[src/rtl/mem_stage_ctrl.sv]
// mem_stage_ctrl
// Memory-stage controller downstream of the execute stage. ALU results are
// forwarded to write-back with one cycle of latency. Loads and stores are run
// against a data memory that uses a Stall/Done handshake. Execute is held off
// through stall_out while a memory access is outstanding.
//
// Ports
//   clk, rst                   clock, synchronous active-high reset
//   ex_*                       instruction presented by execute
//   stall_out                  execute must hold its outputs stable
//   mem_Addr/DataIn/Rd/Wr      registered request to data memory
//   mem_DataOut/Stall/Done     memory response
//   wb_valid/data/writeReg/regWrite  registered write-back result
//   err                        pulses with wb_valid on illegal/aborted access
module mem_stage_ctrl #(
    parameter int DATA_W  = 16,
    parameter int TIMEOUT = 15
) (
    input  logic              clk,
    input  logic              rst,
    input  logic              ex_valid,
    input  logic [DATA_W-1:0] ex_aluOut,
    input  logic [DATA_W-1:0] ex_wrData,
    input  logic              ex_memRead,
    input  logic              ex_memWrite,
    input  logic              ex_regWrite,
    input  logic [2:0]        ex_writeReg,
    output logic              stall_out,
    output logic [DATA_W-1:0] mem_Addr,
    output logic [DATA_W-1:0] mem_DataIn,
    output logic              mem_Rd,
    output logic              mem_Wr,
    input  logic [DATA_W-1:0] mem_DataOut,
    input  logic              mem_Stall,
    input  logic              mem_Done,
    output logic              wb_valid,
    output logic [DATA_W-1:0] wb_data,
    output logic [2:0]        wb_writeReg,
    output logic              wb_regWrite,
    output logic              err
);

    localparam int CNT_W = (TIMEOUT < 2) ? 1 : $clog2(TIMEOUT + 1);
    localparam logic [CNT_W-1:0] TO_V = CNT_W'(TIMEOUT);

    typedef enum logic [1:0] {IDLE, ISSUE, WAIT} state_t;

    state_t            state_q, state_d;
    logic [DATA_W-1:0] addr_q, addr_d;
    logic [DATA_W-1:0] data_q, data_d;
    logic              load_q, load_d;
    logic              regw_q, regw_d;
    logic [2:0]        wreg_q, wreg_d;
    logic [CNT_W-1:0]  cnt_q, cnt_d;
    logic              rd_q, rd_d;
    logic              wr_q, wr_d;
    logic              wbv_q, wbv_d;
    logic              err_q, err_d;
    logic [DATA_W-1:0] wbdata_q, wbdata_d;
    logic [2:0]        wbreg_q, wbreg_d;
    logic              wbrw_q, wbrw_d;
    logic              complete, abort;

    always_comb begin
        state_d  = state_q;
        addr_d   = addr_q;
        data_d   = data_q;
        load_d   = load_q;
        regw_d   = regw_q;
        wreg_d   = wreg_q;
        cnt_d    = cnt_q;
        rd_d     = 1'b0;
        wr_d     = 1'b0;
        wbv_d    = 1'b0;
        err_d    = 1'b0;
        wbdata_d = wbdata_q;
        wbreg_d  = wbreg_q;
        wbrw_d   = wbrw_q;
        complete = 1'b0;
        abort    = 1'b0;

        case (state_q)
            IDLE: begin
                if (ex_valid) begin
                    if (!ex_memRead && !ex_memWrite) begin
                        wbv_d    = 1'b1;
                        wbdata_d = ex_aluOut;
                        wbreg_d  = ex_writeReg;
                        wbrw_d   = ex_regWrite;
                    end else if ((ex_memRead ^ ex_memWrite) && !ex_aluOut[0]) begin
                        addr_d  = ex_aluOut;
                        data_d  = ex_wrData;
                        load_d  = ex_memRead;
                        regw_d  = ex_regWrite;
                        wreg_d  = ex_writeReg;
                        rd_d    = ex_memRead;
                        wr_d    = ex_memWrite;
                        state_d = ISSUE;
                    end else begin
                        // misaligned or read+write: reported, never issued
                        wbv_d    = 1'b1;
                        err_d    = 1'b1;
                        wbdata_d = ex_aluOut;
                        wbreg_d  = ex_writeReg;
                        wbrw_d   = 1'b0;
                    end
                end
            end
            ISSUE: begin
                if (mem_Stall) begin
                    // not accepted: re-present the identical request
                    rd_d = load_q;
                    wr_d = ~load_q;
                end else if (mem_Done) begin
                    complete = 1'b1;
                end else begin
                    state_d = WAIT;
                    cnt_d   = '0;
                end
            end
            WAIT: begin
                // Done wins over a timeout landing in the same cycle
                if (mem_Done) begin
                    complete = 1'b1;
                end else if (TIMEOUT != 0 && cnt_q == TO_V) begin
                    abort = 1'b1;
                end else begin
                    cnt_d = cnt_q + 1'b1;
                end
            end
            default: state_d = IDLE;
        endcase

        if (complete || abort) begin
            wbv_d    = 1'b1;
            err_d    = abort;
            wbreg_d  = wreg_q;
            wbrw_d   = complete & load_q & regw_q;
            wbdata_d = (complete && load_q) ? mem_DataOut : addr_q;
            state_d  = IDLE;
            cnt_d    = '0;
        end
    end

    always_ff @(posedge clk) begin
        if (rst) begin
            state_q  <= IDLE;
            addr_q   <= '0;
            data_q   <= '0;
            load_q   <= 1'b0;
            regw_q   <= 1'b0;
            wreg_q   <= '0;
            cnt_q    <= '0;
            rd_q     <= 1'b0;
            wr_q     <= 1'b0;
            wbv_q    <= 1'b0;
            err_q    <= 1'b0;
            wbdata_q <= '0;
            wbreg_q  <= '0;
            wbrw_q   <= 1'b0;
        end else begin
            state_q  <= state_d;
            addr_q   <= addr_d;
            data_q   <= data_d;
            load_q   <= load_d;
            regw_q   <= regw_d;
            wreg_q   <= wreg_d;
            cnt_q    <= cnt_d;
            rd_q     <= rd_d;
            wr_q     <= wr_d;
            wbv_q    <= wbv_d;
            err_q    <= err_d;
            wbdata_q <= wbdata_d;
            wbreg_q  <= wbreg_d;
            wbrw_q   <= wbrw_d;
        end
    end

    assign stall_out   = (state_q != IDLE);
    assign mem_Addr    = addr_q;
    assign mem_DataIn  = data_q;
    assign mem_Rd      = rd_q;
    assign mem_Wr      = wr_q;
    assign wb_valid    = wbv_q;
    assign err         = err_q;
    assign wb_data     = wbdata_q;
    assign wb_writeReg = wbreg_q;
    assign wb_regWrite = wbrw_q;

endmodule

[config.mk]
export PLATFORM = ihp-sg13g2
export DESIGN_NAME = mem_stage_ctrl
export DESIGN_NICKNAME = d
export VERILOG_FILES = /design/src/rtl/mem_stage_ctrl.sv
export SDC_FILE = /design/constraint.sdc
export NUM_CORES = 1
export LEC_CHECK = 0
export BUFFER_PORTS_ARGS = -buffer_cell sg13g2_buf_4
export CAP_MARGIN = 20
export CORE_MARGIN = 30
export CORE_UTILIZATION = 43
export CTS_CLUSTER_DIAMETER = 30
export DETAILED_ROUTE_END_ITERATION = 12
export PLACE_DENSITY = 0.74
export SLEW_MARGIN = 20
export SYNTH_ARGS = -nofsm -noshare
export SYNTH_HDL_FRONTEND = slang
export SYNTH_SLANG_ARGS = --single-unit
[constraint.sdc]
create_clock -name clk -period 1.5 [get_ports clk]
set_clock_uncertainty 0.1 [all_clocks]
set_input_delay 0.15 -clock clk [delete_from_list [all_inputs] [get_ports clk]]
set_output_delay 0.15 -clock clk [all_outputs]
set_load 0.02 [all_outputs]
# Yosys cells after proc, flatten, opt, wreduce, memory -nomap -nowiden
# Index checks and enable logic that the tools add are counted.
totals:
  in_bits: 59
  ff_bits: 67
  elab_cells: 101
op_classes:
  reduce_logical: 17
  eq_ne: 11
  muxes: 52
  bitwise_logic: 6
  n_addsub: 1
ops:
  columns: ["operator", "n"]
  rows:
  - ["16-bit two-way mux", 6]
  - ["1-bit two-way mux", 27]
  - ["4-bit two-way mux", 4]
  - ["3-bit two-way mux", 5]
  - ["2-bit inequality test, second input constant", 7]
  - ["2-bit two-way mux", 5]
  - ["4-bit one-hot mux with 2 select lines", 1]
  - ["2-bit nonzero test", 4]
  - ["1-bit one-hot mux with 2 select lines", 3]
  - ["2-bit one-hot mux with 3 select lines", 1]
  - ["6-bit AND reduction", 1]
  - ["5-bit AND reduction", 1]
  - ["4-bit by 1-bit adder with 4-bit output, second input constant", 1]
  - ["4-bit equality test, second input constant", 1]
  - ["4-bit AND reduction", 1]
  - ["1-bit logical AND", 3]
  - ["1-bit logical NOT", 3]
  - ["3-bit by 2-bit inequality test with 1-bit output, second input constant", 1]
  - ["1-bit inverter", 3]
  - ["3-bit AND reduction", 1]
  - ["1-bit AND", 2]
  - ["2-bit by 1-bit equality test with 1-bit output, second input constant", 1]
  - ["2-bit equality test, second input constant", 1]
  - ["2-bit logical NOT", 1]
  - ["other kinds (3)", 3]

# Logic depth before layout (Yosys ltp)
# Gate-level depths: netlist of run 1.
depth:
  ltp_word: 7
  depth_mapped: 7
  mapped_depth_nobuf: 5

# Least setup slack after synthesis of run 1
# OpenSTA, ideal clock, no wires.
synth_timing:
  kind: "register to register"
  start: "reg state_q[0]"
  end: "reg wbdata_q[14], in the netlist wb_data[14]"
  t_arrival_ns: 0.999
  setup_ns: 0.126
  n_path_buf: 1
  synth_period_minus_slack_ns: 1.225
  setup_slack_ns: 0.275
  path_stages_with_launch: 7
  cell_sequence: "dfrbpq_1 > or2_2 > or2_1 > nor3_2 > buf_8 > a22oi_1 > o21ai_1"
synth_via:
  elab_chain_cells: 5
  elab_cells_between_ends: 13
  classes_between: "3 x eq/ne; 4 x mux; 6 x reduce/logical"
synth_rtl:
  columns: ["element", "line", "source"]
  rows:
  - ["start: declaration", "48", "state_t state_q, state_d;"]
  - ["start signal: assignment", "162", "state_q <= state_d;"]
  - ["2-bit equality test / 2-bit by 1-bit equality test with 1-bit output (equally long branches)", "82", "case (state_q)"]
  - ["1-bit one-hot mux with 2 select lines / 1-bit two-way mux (equally long branches)", "82", null]
  - ["1-bit logical OR / 1-bit logical AND (equally long branches)", "134, 139", null]
  - ["3-bit by 2-bit inequality test with 1-bit output (no line) (tied with other cells)", null, null]
  - ["3-bit AND reduction (no line) / 16-bit two-way mux (equally long branches)", null, null]
  - ["end signal: assignment", "173", "wbdata_q <= wbdata_d;"]
  - ["end: declaration", "59", "logic [DATA_W-1:0] wbdata_q, wbdata_d;"]
# Several ways; a longest one is shown, not always the timed one.
# A chain may end at the register's enable or synchronous reset.

# Worst setup path in the final report of run 1
layout_timing:
  start: "reg state_q[1]"
  end: "reg wr_q, in the netlist mem_Wr"
layout_via:
  elab_chain_cells: 2
  elab_cells_between_ends: 3
  classes_between: "1 x eq/ne; 1 x mux; 1 x reduce/logical"
layout_rtl:
  columns: ["element", "line", "source"]
  rows:
  - ["2-bit by 1-bit equality test with 1-bit output / 2-bit logical NOT (equally long branches)", "82", null]
  - ["1-bit one-hot mux with 2 select lines *", "82", null]
  - ["end signal: assignment", "170", "wr_q <= wr_d;"]
  - ["end: declaration", "56", "logic wr_q, wr_d;"]
# Every way passes the cells marked *; elsewhere a longest branch is shown, timed or not.

==> out/metrics.cfg, run 1 <==
[run_status]
status = finished with violations
violations = fanout limit

[place]
port_buffers = 115
place_congestion = 0.569
place_area_um2 = 8020
pre_cts_ws_ps = 79.2
placed_cells = 536
dp_hpwl_mm = 12.6

[cts]
clkLatencyLatePin_ps = 330
cts_htree_levels = 4
cts.sinks = 67
root_buffer = buf_4
clk_pin_slew_ps = 30
cts_tree = done
cts.path.max_buffers = 2
numCtsBuffers = 17

[final_layout]
num-fill-cells = 607
fin_util = 0.699
syn_to_final_growth_pct = 57.2
postLayoutCellArea_um2 = 9200
antenna_cells = 0
seq_area_um2 = 3280
stdcell_count = 611
layout.nets = 659
multi_input_area_um2 = 2220
drive_above_1_share = 0.241

[sta]
fmax_ghz = 0.699
maxSlewHeadroom = 0.905
hold_viol = 0
worst_pin_slew_ps = 238
drv_fanout = 1
setup_viol = 0
min_period_ps = 1430
holdWs_ps = 26.3
fin_ws_ps = 70.3
final_max_slew_viol_count = 0
tns_ps = 0
rsz0062_at_grt = true
fin_crit_sh = 0.953

[floorplan]
fp.dieW_um = 177
die_h_um = 177
taps = 0
start_util = 0.444
dieArea_um2 = 31200
pin_count = 116
core-area_um2 = 13200
rows = 30

[setup_path]
crit_chain = or2_2 > nor4_2 > buf_2 > nand2_1 > a21oi_1 > dlygate4sd3_1
timing.setup.critical_path_class = flop to flop
critPathTopFamily = buffers and inverters
startpoint_type = flop
end_kind = flop
crit_fanout = 6
crit_required_ps = 1610
cp_slowest_cell = dlygate4sd3_1
max_stage_delay_ps = 370
worstPathArrival_ps = 1540
crit_buf_inv = 2

[synth]
syn_avg_cell_area_um2 = 17.0
synthDistinctLibCells = 30
synth-seq-cells = 67
yosysSeqAreaShare = 0.561
yosys_warnings = 1
syn-cell-area_um2 = 5850
syn-instance-count = 344

[route]
antenna_left = 0
route.detailed.wl_per_inst_um = 26.5
drc = 0
drtIter0Drc = 137
vias = 3247
wl_mm = 16.2
vias_per_cell = 5.31
dr.pass1.iters = 4

[power_and_ir_drop]
leakagePower_nw = 326
peakVddDrop_mv = 12.7
finalPower_mw = 4.40
power_density_nw_per_um2 = 478

[global_route]
overflow = 0
antenna_found_initial = 0
gr-usage-all-layers = 0.0711
grt_pass1_wl_mm = 24.3
grt_pass1_vias = 3347
grt_max_degree = 17

[worst_hold_path]
min_path_type = primary input to flop

[run]
cap_violations = 0

==> cell type report <==
cell class                      count  share of cell area
Multi-Input combinational cell    234               0.241
Timing Repair Buffer              190               0.285
Inverter                           23              0.0136
Tie cell                           67              0.0528
Clock buffer                       17              0.0426
Sequential cell                    67               0.357
Clock inverter                     13             0.00769
==> report_power, final <==
group | total, mW | switching (mW) | internal, mW
Clock | 1.34 | 0.514 | 0.828
Combinational | 0.505 | 0.237 | 0.267
Sequential | 2.55 | 0.0329 | 2.52
==> cell families after synthesis <==
family / count (synthesis) / synth area share
compound gates: 98 / 0.162
xor+xnor: 1 / 0.00248
buf+inv: 42 / 0.0592
flops: 67 / 0.561
mux: 16 / 0.0496
other cells: 1 / 0.00124
simple gates: 119 / 0.165
==> synth_stat cells <==
library cell	n	area [um^2]
o21ai_1	26	236
buf_8	2	47.2
a21oi_2	1	14.5
nand3_1	1	9.07
tiehi	1	7.26
buf_16	1	45.4
nor3_1	6	54.4
a22oi_1	22	239
inv_1	23	125
a221oi_1	2	29.0
nand2_1	75	544
nor4_2	1	21.8
nand2b_1	4	36.3
buf_1	9	65.3
nor3_2	1	16.3
nor2b_2	1	12.7
mux2_1	16	290
nand2b_2	1	14.5
a21oi_1	46	417
nor2b_1	2	18.1
or2_2	1	10.9
and3_1	3	38.1
dfrbpq_1	67	3280
xnor2_1	1	14.5
and2_1	4	36.3
or2_1	3	27.2
a21o_1	1	12.7
nand4_1	2	21.8
buf_2	7	63.5
nor2_1	14	102
==> placed cells by master, fill, tap and decap left out, drive strengths merged, types with 16 or more instances in the layout <==
master and n:
mux2 16, tiehi 67, inv 36, a21oi 47, a22oi 22, dlygate4sd3 42
nand2 75, dfrbpq 67, buf 165, o21ai 26
==> flip-flops by register name, summed over array words and instances, names as in the netlist <==
| name | cells |
|---|---|
| regw_q | 1 |
| mem_DataIn | 16 |
| wb_writeReg | 3 |
| load_q | 1 |
| wb_regWrite | 1 |
| wreg_q | 3 |
| err | 1 |
| mem_Addr | 16 |
| state_q | 2 |
| mem_Rd | 1 |
| mem_Wr | 1 |
| cnt_q | 4 |
| wb_valid | 1 |
| wb_data | 16 |
==> tightest hold or removal path, cell delays in order <==
cell	delay, ps
buf_4	60
mux2_1	90
a22oi_1	50
o21ai_1	40
==> routing by layer <==
layer | GRT usage | routed length (um) | vias to the layer above | part of all wire
Metal1 | - | - | 1679 | -
Metal2 | 0.194 | 9490 | 1506 | 0.58
Metal3 | 0.100 | 6470 | 60 | 0.40
Metal4 | 0 | 241 | 2 | 0.015
Metal5 | 0 | 18 | - | 0.0011
==> path summary, 6_finish.rpt <==
check                    to  slack [ps]      startpoint  depth (start not counted)
max                  mem_Wr          70      state_q[1]                          6
min              wb_data[2]          30  mem_DataOut[2]                          4
max reg2reg          mem_Wr          70      state_q[1]                          6
min reg2reg  mem_DataIn[13]         200  mem_DataIn[13]                          2
==> timing repair <==
item | 4_1_cts | 5_1_grt
hold endpoints to repair | 61 | 0
gates resized for setup | 0 | 5
setup endpoints to repair | 0 | 3
setup buffers | 0 | 3
hold buffers | 42 | 0
No activity file was read; power rests on OpenSTA's default activity.
==> run 2, diff against run 1 <==
ABC_AREA = 1   (was not set)
PLACE_DENSITY = 0.73   (was 0.74)
==> out/metrics.cfg, run 2 <==
[cts]
cts_htree_levels = 4
root_buffer = buf_4
clk_pin_slew_ps = 30
cts.sinks = 67
cts_tree = done
cts.path.max_buffers = 2
clkLatencyLatePin_ps = 330
numCtsBuffers = 17

[route]
vias_per_cell = 5.10
drc = 0
wl_mm = 17.1
drtIter0Drc = 210
vias = 3588
dr.pass1.iters = 4
antenna_left = 0
route.detailed.wl_per_inst_um = 24.3

[global_route]
metal3_usage = 0.105
grt_util_metal2 = 0.186
grt_max_degree = 17
grt_pass1_vias = 3705
gr-usage-all-layers = 0.0706
use_metal4 = 0
busiest_layer = Metal2
overflow = 0
antenna_found_initial = 0
grt_pass1_wl_mm = 25.9

[floorplan]
start_util = 0.445
rows = 31
fp.dieW_um = 181
die_h_um = 181
pin_count = 116
dieArea_um2 = 32600
taps = 0
core-area_um2 = 14100

[final_layout]
mostFrequentLayoutCells = buf_4, inv_1, dfrbpq_1, tiehi, nand2_1
postLayoutCellArea_um2 = 9690
syn_to_final_growth_pct = 55.1
antenna_cells = 0
drive_above_1_share = 0.220
final_common_cell = buf_4
fin_util = 0.689
stdcell_count = 703
layout.nets = 751

[setup_path]
critPathTopFamily = buffers and inverters
startpoint_type = primary input
max_stage_delay_ps = 370
crit_buf_inv = 4
cp_slowest_cell = dlygate4sd3_1
crit_required_ps = 1620
crit_fanout = 7
end_kind = flop
crit_chain = dlygate4sd3_1 > buf_4 > or2_1 > nand2_1 > nand3_1 > buf_1 > buf_1 > nand3_1 > nand2_1 > nor2b_1 > nor2b_1
timing.setup.critical_path_class = primary input to flop
worstPathArrival_ps = 1540

[synth]
synth_ff_type = dfrbpq_1
yosysMostFrequentCell = dfrbpq_1
yosys_warnings = 1
synth-seq-cells = 67
synth_xor_area_frac = 0.00232
yosysSeqAreaShare = 0.525
synth_comb_area_leader = simple AND/OR/NAND/NOR gates
synth_area_leader_cell = dfrbpq_1
syn_avg_cell_area_um2 = 14.4
synth_compound_area_frac = 0.131
synth_area_leaders = dfrbpq_1, nand2_1, nand3_1
synth_common_cells = dfrbpq_1, nand2_1, inv_1
synthDistinctLibCells = 24
yosys.area.top_type_share = 0.525
synthSimpleGateAreaFrac = 0.249
synth_mux_area_frac = 0
syn-instance-count = 433
syn-cell-area_um2 = 6250

[sta]
min_period_ps = 1420
final_max_slew_viol_count = 0
drv_fanout = 1
maxSlewHeadroom = 0.909
fin_crit_sh = 0.946
tns_ps = 0
fin_ws_ps = 81.3
holdWs_ps = 91.5
fmax_ghz = 0.705
setup_viol = 0
worst_pin_slew_ps = 229
hold_viol = 0

[place]
port_buffers = 115
place_congestion = 0.534
placed_cells = 629
pre_cts_ws_ps = 81.3
place_area_um2 = 8500
dp_hpwl_mm = 13.3

[power_and_ir_drop]
finalPower_mw = 4.56
peakVddDrop_mv = 6.23
power_density_nw_per_um2 = 470
leakagePower_nw = 345

[run]
cap_violations = 0

[run_status]
status = finished with violations
violations = fanout limit

[worst_hold_path]
min_path_type = primary input to flop

==> run 2: cell type report <==
type / count / area (um^2)
Tie cell: 67 / 486
Multi-Input combinational cell: 276 / 2400
Timing Repair Buffer: 199 / 2710
Sequential cell: 67 / 3280
Clock inverter: 13 / 70.8
Inverter: 64 / 350
Clock buffer: 17 / 392
Fill cell: 698 / 4370
==> run 2: worst paths after layout <==
check	from	cells past startpoint	slack, ps	endpoint
worst max register to register	state_q[0]	9	110	wb_data[9]
worst min register to register	mem_DataIn[10]	2	190	mem_DataIn[10]
worst max-delay path	ex_memRead	11	80	wb_data[9]
worst min-delay path	mem_DataOut[15]	6	90	wb_data[15]
==> run 2: kinds of logic after synthesis <==
family / count (synthesis)
compound gates: 90
xor+xnor: 1
buf+inv: 89
flops: 67
other cells: 1
simple gates: 185
==> run 2: per-layer routing <==
layer	part of all wire	wire, um	vias up
Metal1	-	-	1900
Metal2	0.56	9540	1603
Metal3	0.41	7080	85
Metal4	0.028	481	0
Metal5	0	0	-
==> run 2: worst reg2reg max path, stage by stage (launching register included) <==
cell and delay [ps]:
dfrbpq_1 230, nand2_1 70, nand2_1 70, nor2_2 170
buf_2 180, buf_1 150, nand3_1 90, nand3_1 60
nor2b_1 100, nor2b_1 40
==> run 2: where the power goes <==
part	internal (mW)	total, mW	switching [mW]
sequential	2.54	2.58	0.0364
clock	0.829	1.37	0.536
combinational	0.310	0.612	0.301
==> run 2: what timing repair did <==
| action | 4_1_cts | 5_1_grt |
|---|---|---|
| hold endpoints to repair | 57 | 0 |
| hold buffers | 43 | 0 |
| setup endpoints to repair | 0 | 42 |
| resized for setup | 0 | 8 |
| setup buffers | 0 | 2 |
==> run 3, diff against run 2 <==
GPL_TIMING_DRIVEN = 0   (was not set)
==> out/metrics.cfg, run 3 (synthesis gave the netlist of run 2 again) <==
[route]
vias_per_cell = 5.08
drtIter0Drc = 163
route.detailed.wl_per_inst_um = 24.9
dr.pass1.iters = 4
wl_mm = 17.8
metal4_length_um = 863
antenna_left = 0
wl_metal2_mm = 9.43
drc = 0
wl_metal3_mm = 7.52
vias = 3634

[final_layout]
antenna_cells = 0
mostFrequentLayoutCells = buf_4, inv_1, tiehi
stdcell_count = 715
drive_above_1_share = 0.238
num-fill-cells = 688
syn_to_final_growth_pct = 57.2
layout.nets = 763
final_common_cell = buf_4

[global_route]
overflow = 0
grt_pass1_wl_mm = 27.1
grt_pass1_vias = 3749
grt_max_degree = 17
antenna_found_initial = 0
gr-usage-all-layers = 0.0741

[cts]
clk_pin_slew_ps = 30
clkLatencyLatePin_ps = 330
cts.sinks = 67
root_buffer = buf_4
numCtsBuffers = 17
cts_tree = done
cts.path.max_buffers = 2
cts_htree_levels = 4

[sta]
fin_crit_sh = 0.939
tns_ps = 0
holdWs_ps = 55.2
worst_pin_slew_ps = 218
fmax_ghz = 0.710
drv_fanout = 1
fin_ws_ps = 90.9
min_period_ps = 1410
setup_viol = 0
final_max_slew_viol_count = 0
maxSlewHeadroom = 0.913
hold_viol = 0

[floorplan]
dieArea_um2 = 32600
core-area_um2 = 14100
taps = 0
pin_count = 116
fp.dieW_um = 181
die_h_um = 181
start_util = 0.445
rows = 31

[power_and_ir_drop]
power_density_nw_per_um2 = 466
leakagePower_nw = 343
finalPower_mw = 4.58
peakVddDrop_mv = 5.30

[setup_path]
end_kind = flop
crit_required_ps = 1590
crit_fanout = 8
timing.setup.critical_path_class = flop to flop
r2r_setup_slack_ps = 90
worstPathArrival_ps = 1500
startpoint_type = flop

[place]
place_congestion = 0.533
port_buffers = 114
dp_hpwl_mm = 14.2
placed_cells = 639
pre_cts_ws_ps = -196

[run]
cap_violations = 0

[worst_hold_path]
min_path_type = primary input to flop

[run_status]
violations = fanout limit
status = finished with violations

[run 3: cell count changes in the layout (fill, tap and decap cells not counted)]
cell | before | now
buf_2 | 13 | 25
buf_1 | 27 | 25
buf_4 | 116 | 117
buf_8 | 17 | 18
dfrbpq_1 | 67 | 66
dfrbpq_2 | 0 | 1
inv_1 | 76 | 77
inv_2 | 1 | 0
nor2_1 | 15 | 14
nor2_2 | 2 | 3
[run 3: path summary, 6_finish.rpt]
kind | depth (start not counted) | to | from
worst max-delay path | 9 | cnt_q[0] | state_q[0]
worst min-delay path | 5 | state_q[0] | mem_Stall
worst max register to register | 9 | cnt_q[0] | state_q[0]
worst min register to register | 2 | mem_DataIn[15] | mem_DataIn[15]
[run 3: cell type report]
class / count / area [um^2] / share of cell area
timing repair buffer: 186 / 2620 / 0.267
clock inverter: 13 / 70.8 / 0.00720
tie: 67 / 486 / 0.0495
buffer: 25 / 221 / 0.0225
multi-input combinational: 276 / 2410 / 0.245
sequential: 67 / 3280 / 0.334
inverter: 64 / 348 / 0.0354
clock buffer: 17 / 392 / 0.0399
[run 3: timing repair]
| action | in CTS | in global routing |
|---|---|---|
| setup buffers | 1 | 2 |
| resized for setup | 12 | 13 |
| endpoints found under the setup margin | 55 | 54 |
| hold buffers | 43 | 0 |
| endpoints found under the hold margin | 59 | 0 |
| pin swaps | 1 | 3 |
[run 3: worst max-delay path, stage by stage (launching register included)]
cell and delay, ps:
dfrbpq_2 220, nand2_1 90, nand2_1 60, nor2_2 50, buf_8 90, a21oi_2 120, buf_2 120, buf_2 140
nand2_2 120, nor3_1 150
[run 3: report_power, final]
group / total [mW] / switching, mW / internal (mW)
logic: 0.629 / 0.309 / 0.320
registers: 2.58 / 0.0347 / 2.55
clock network: 1.37 / 0.537 / 0.829
[run 3: metal layers]
layer,global-route usage,vias up,share of wire
Metal1,-,1924,-
Metal2,0.191,1603,0.53
Metal3,0.112,104,0.42
Metal4,0.00174,3,0.048
Metal5,0,-,0.0017
[run 3: stage by stage]
stage                     instance area [um^2]   util
after floorplan                           6730      -
after global placement                    8380  0.596
after detailed placement                  8570  0.610
after CTS                                 9770  0.695
after global routing                      9830  0.699
final                                     9830  0.699
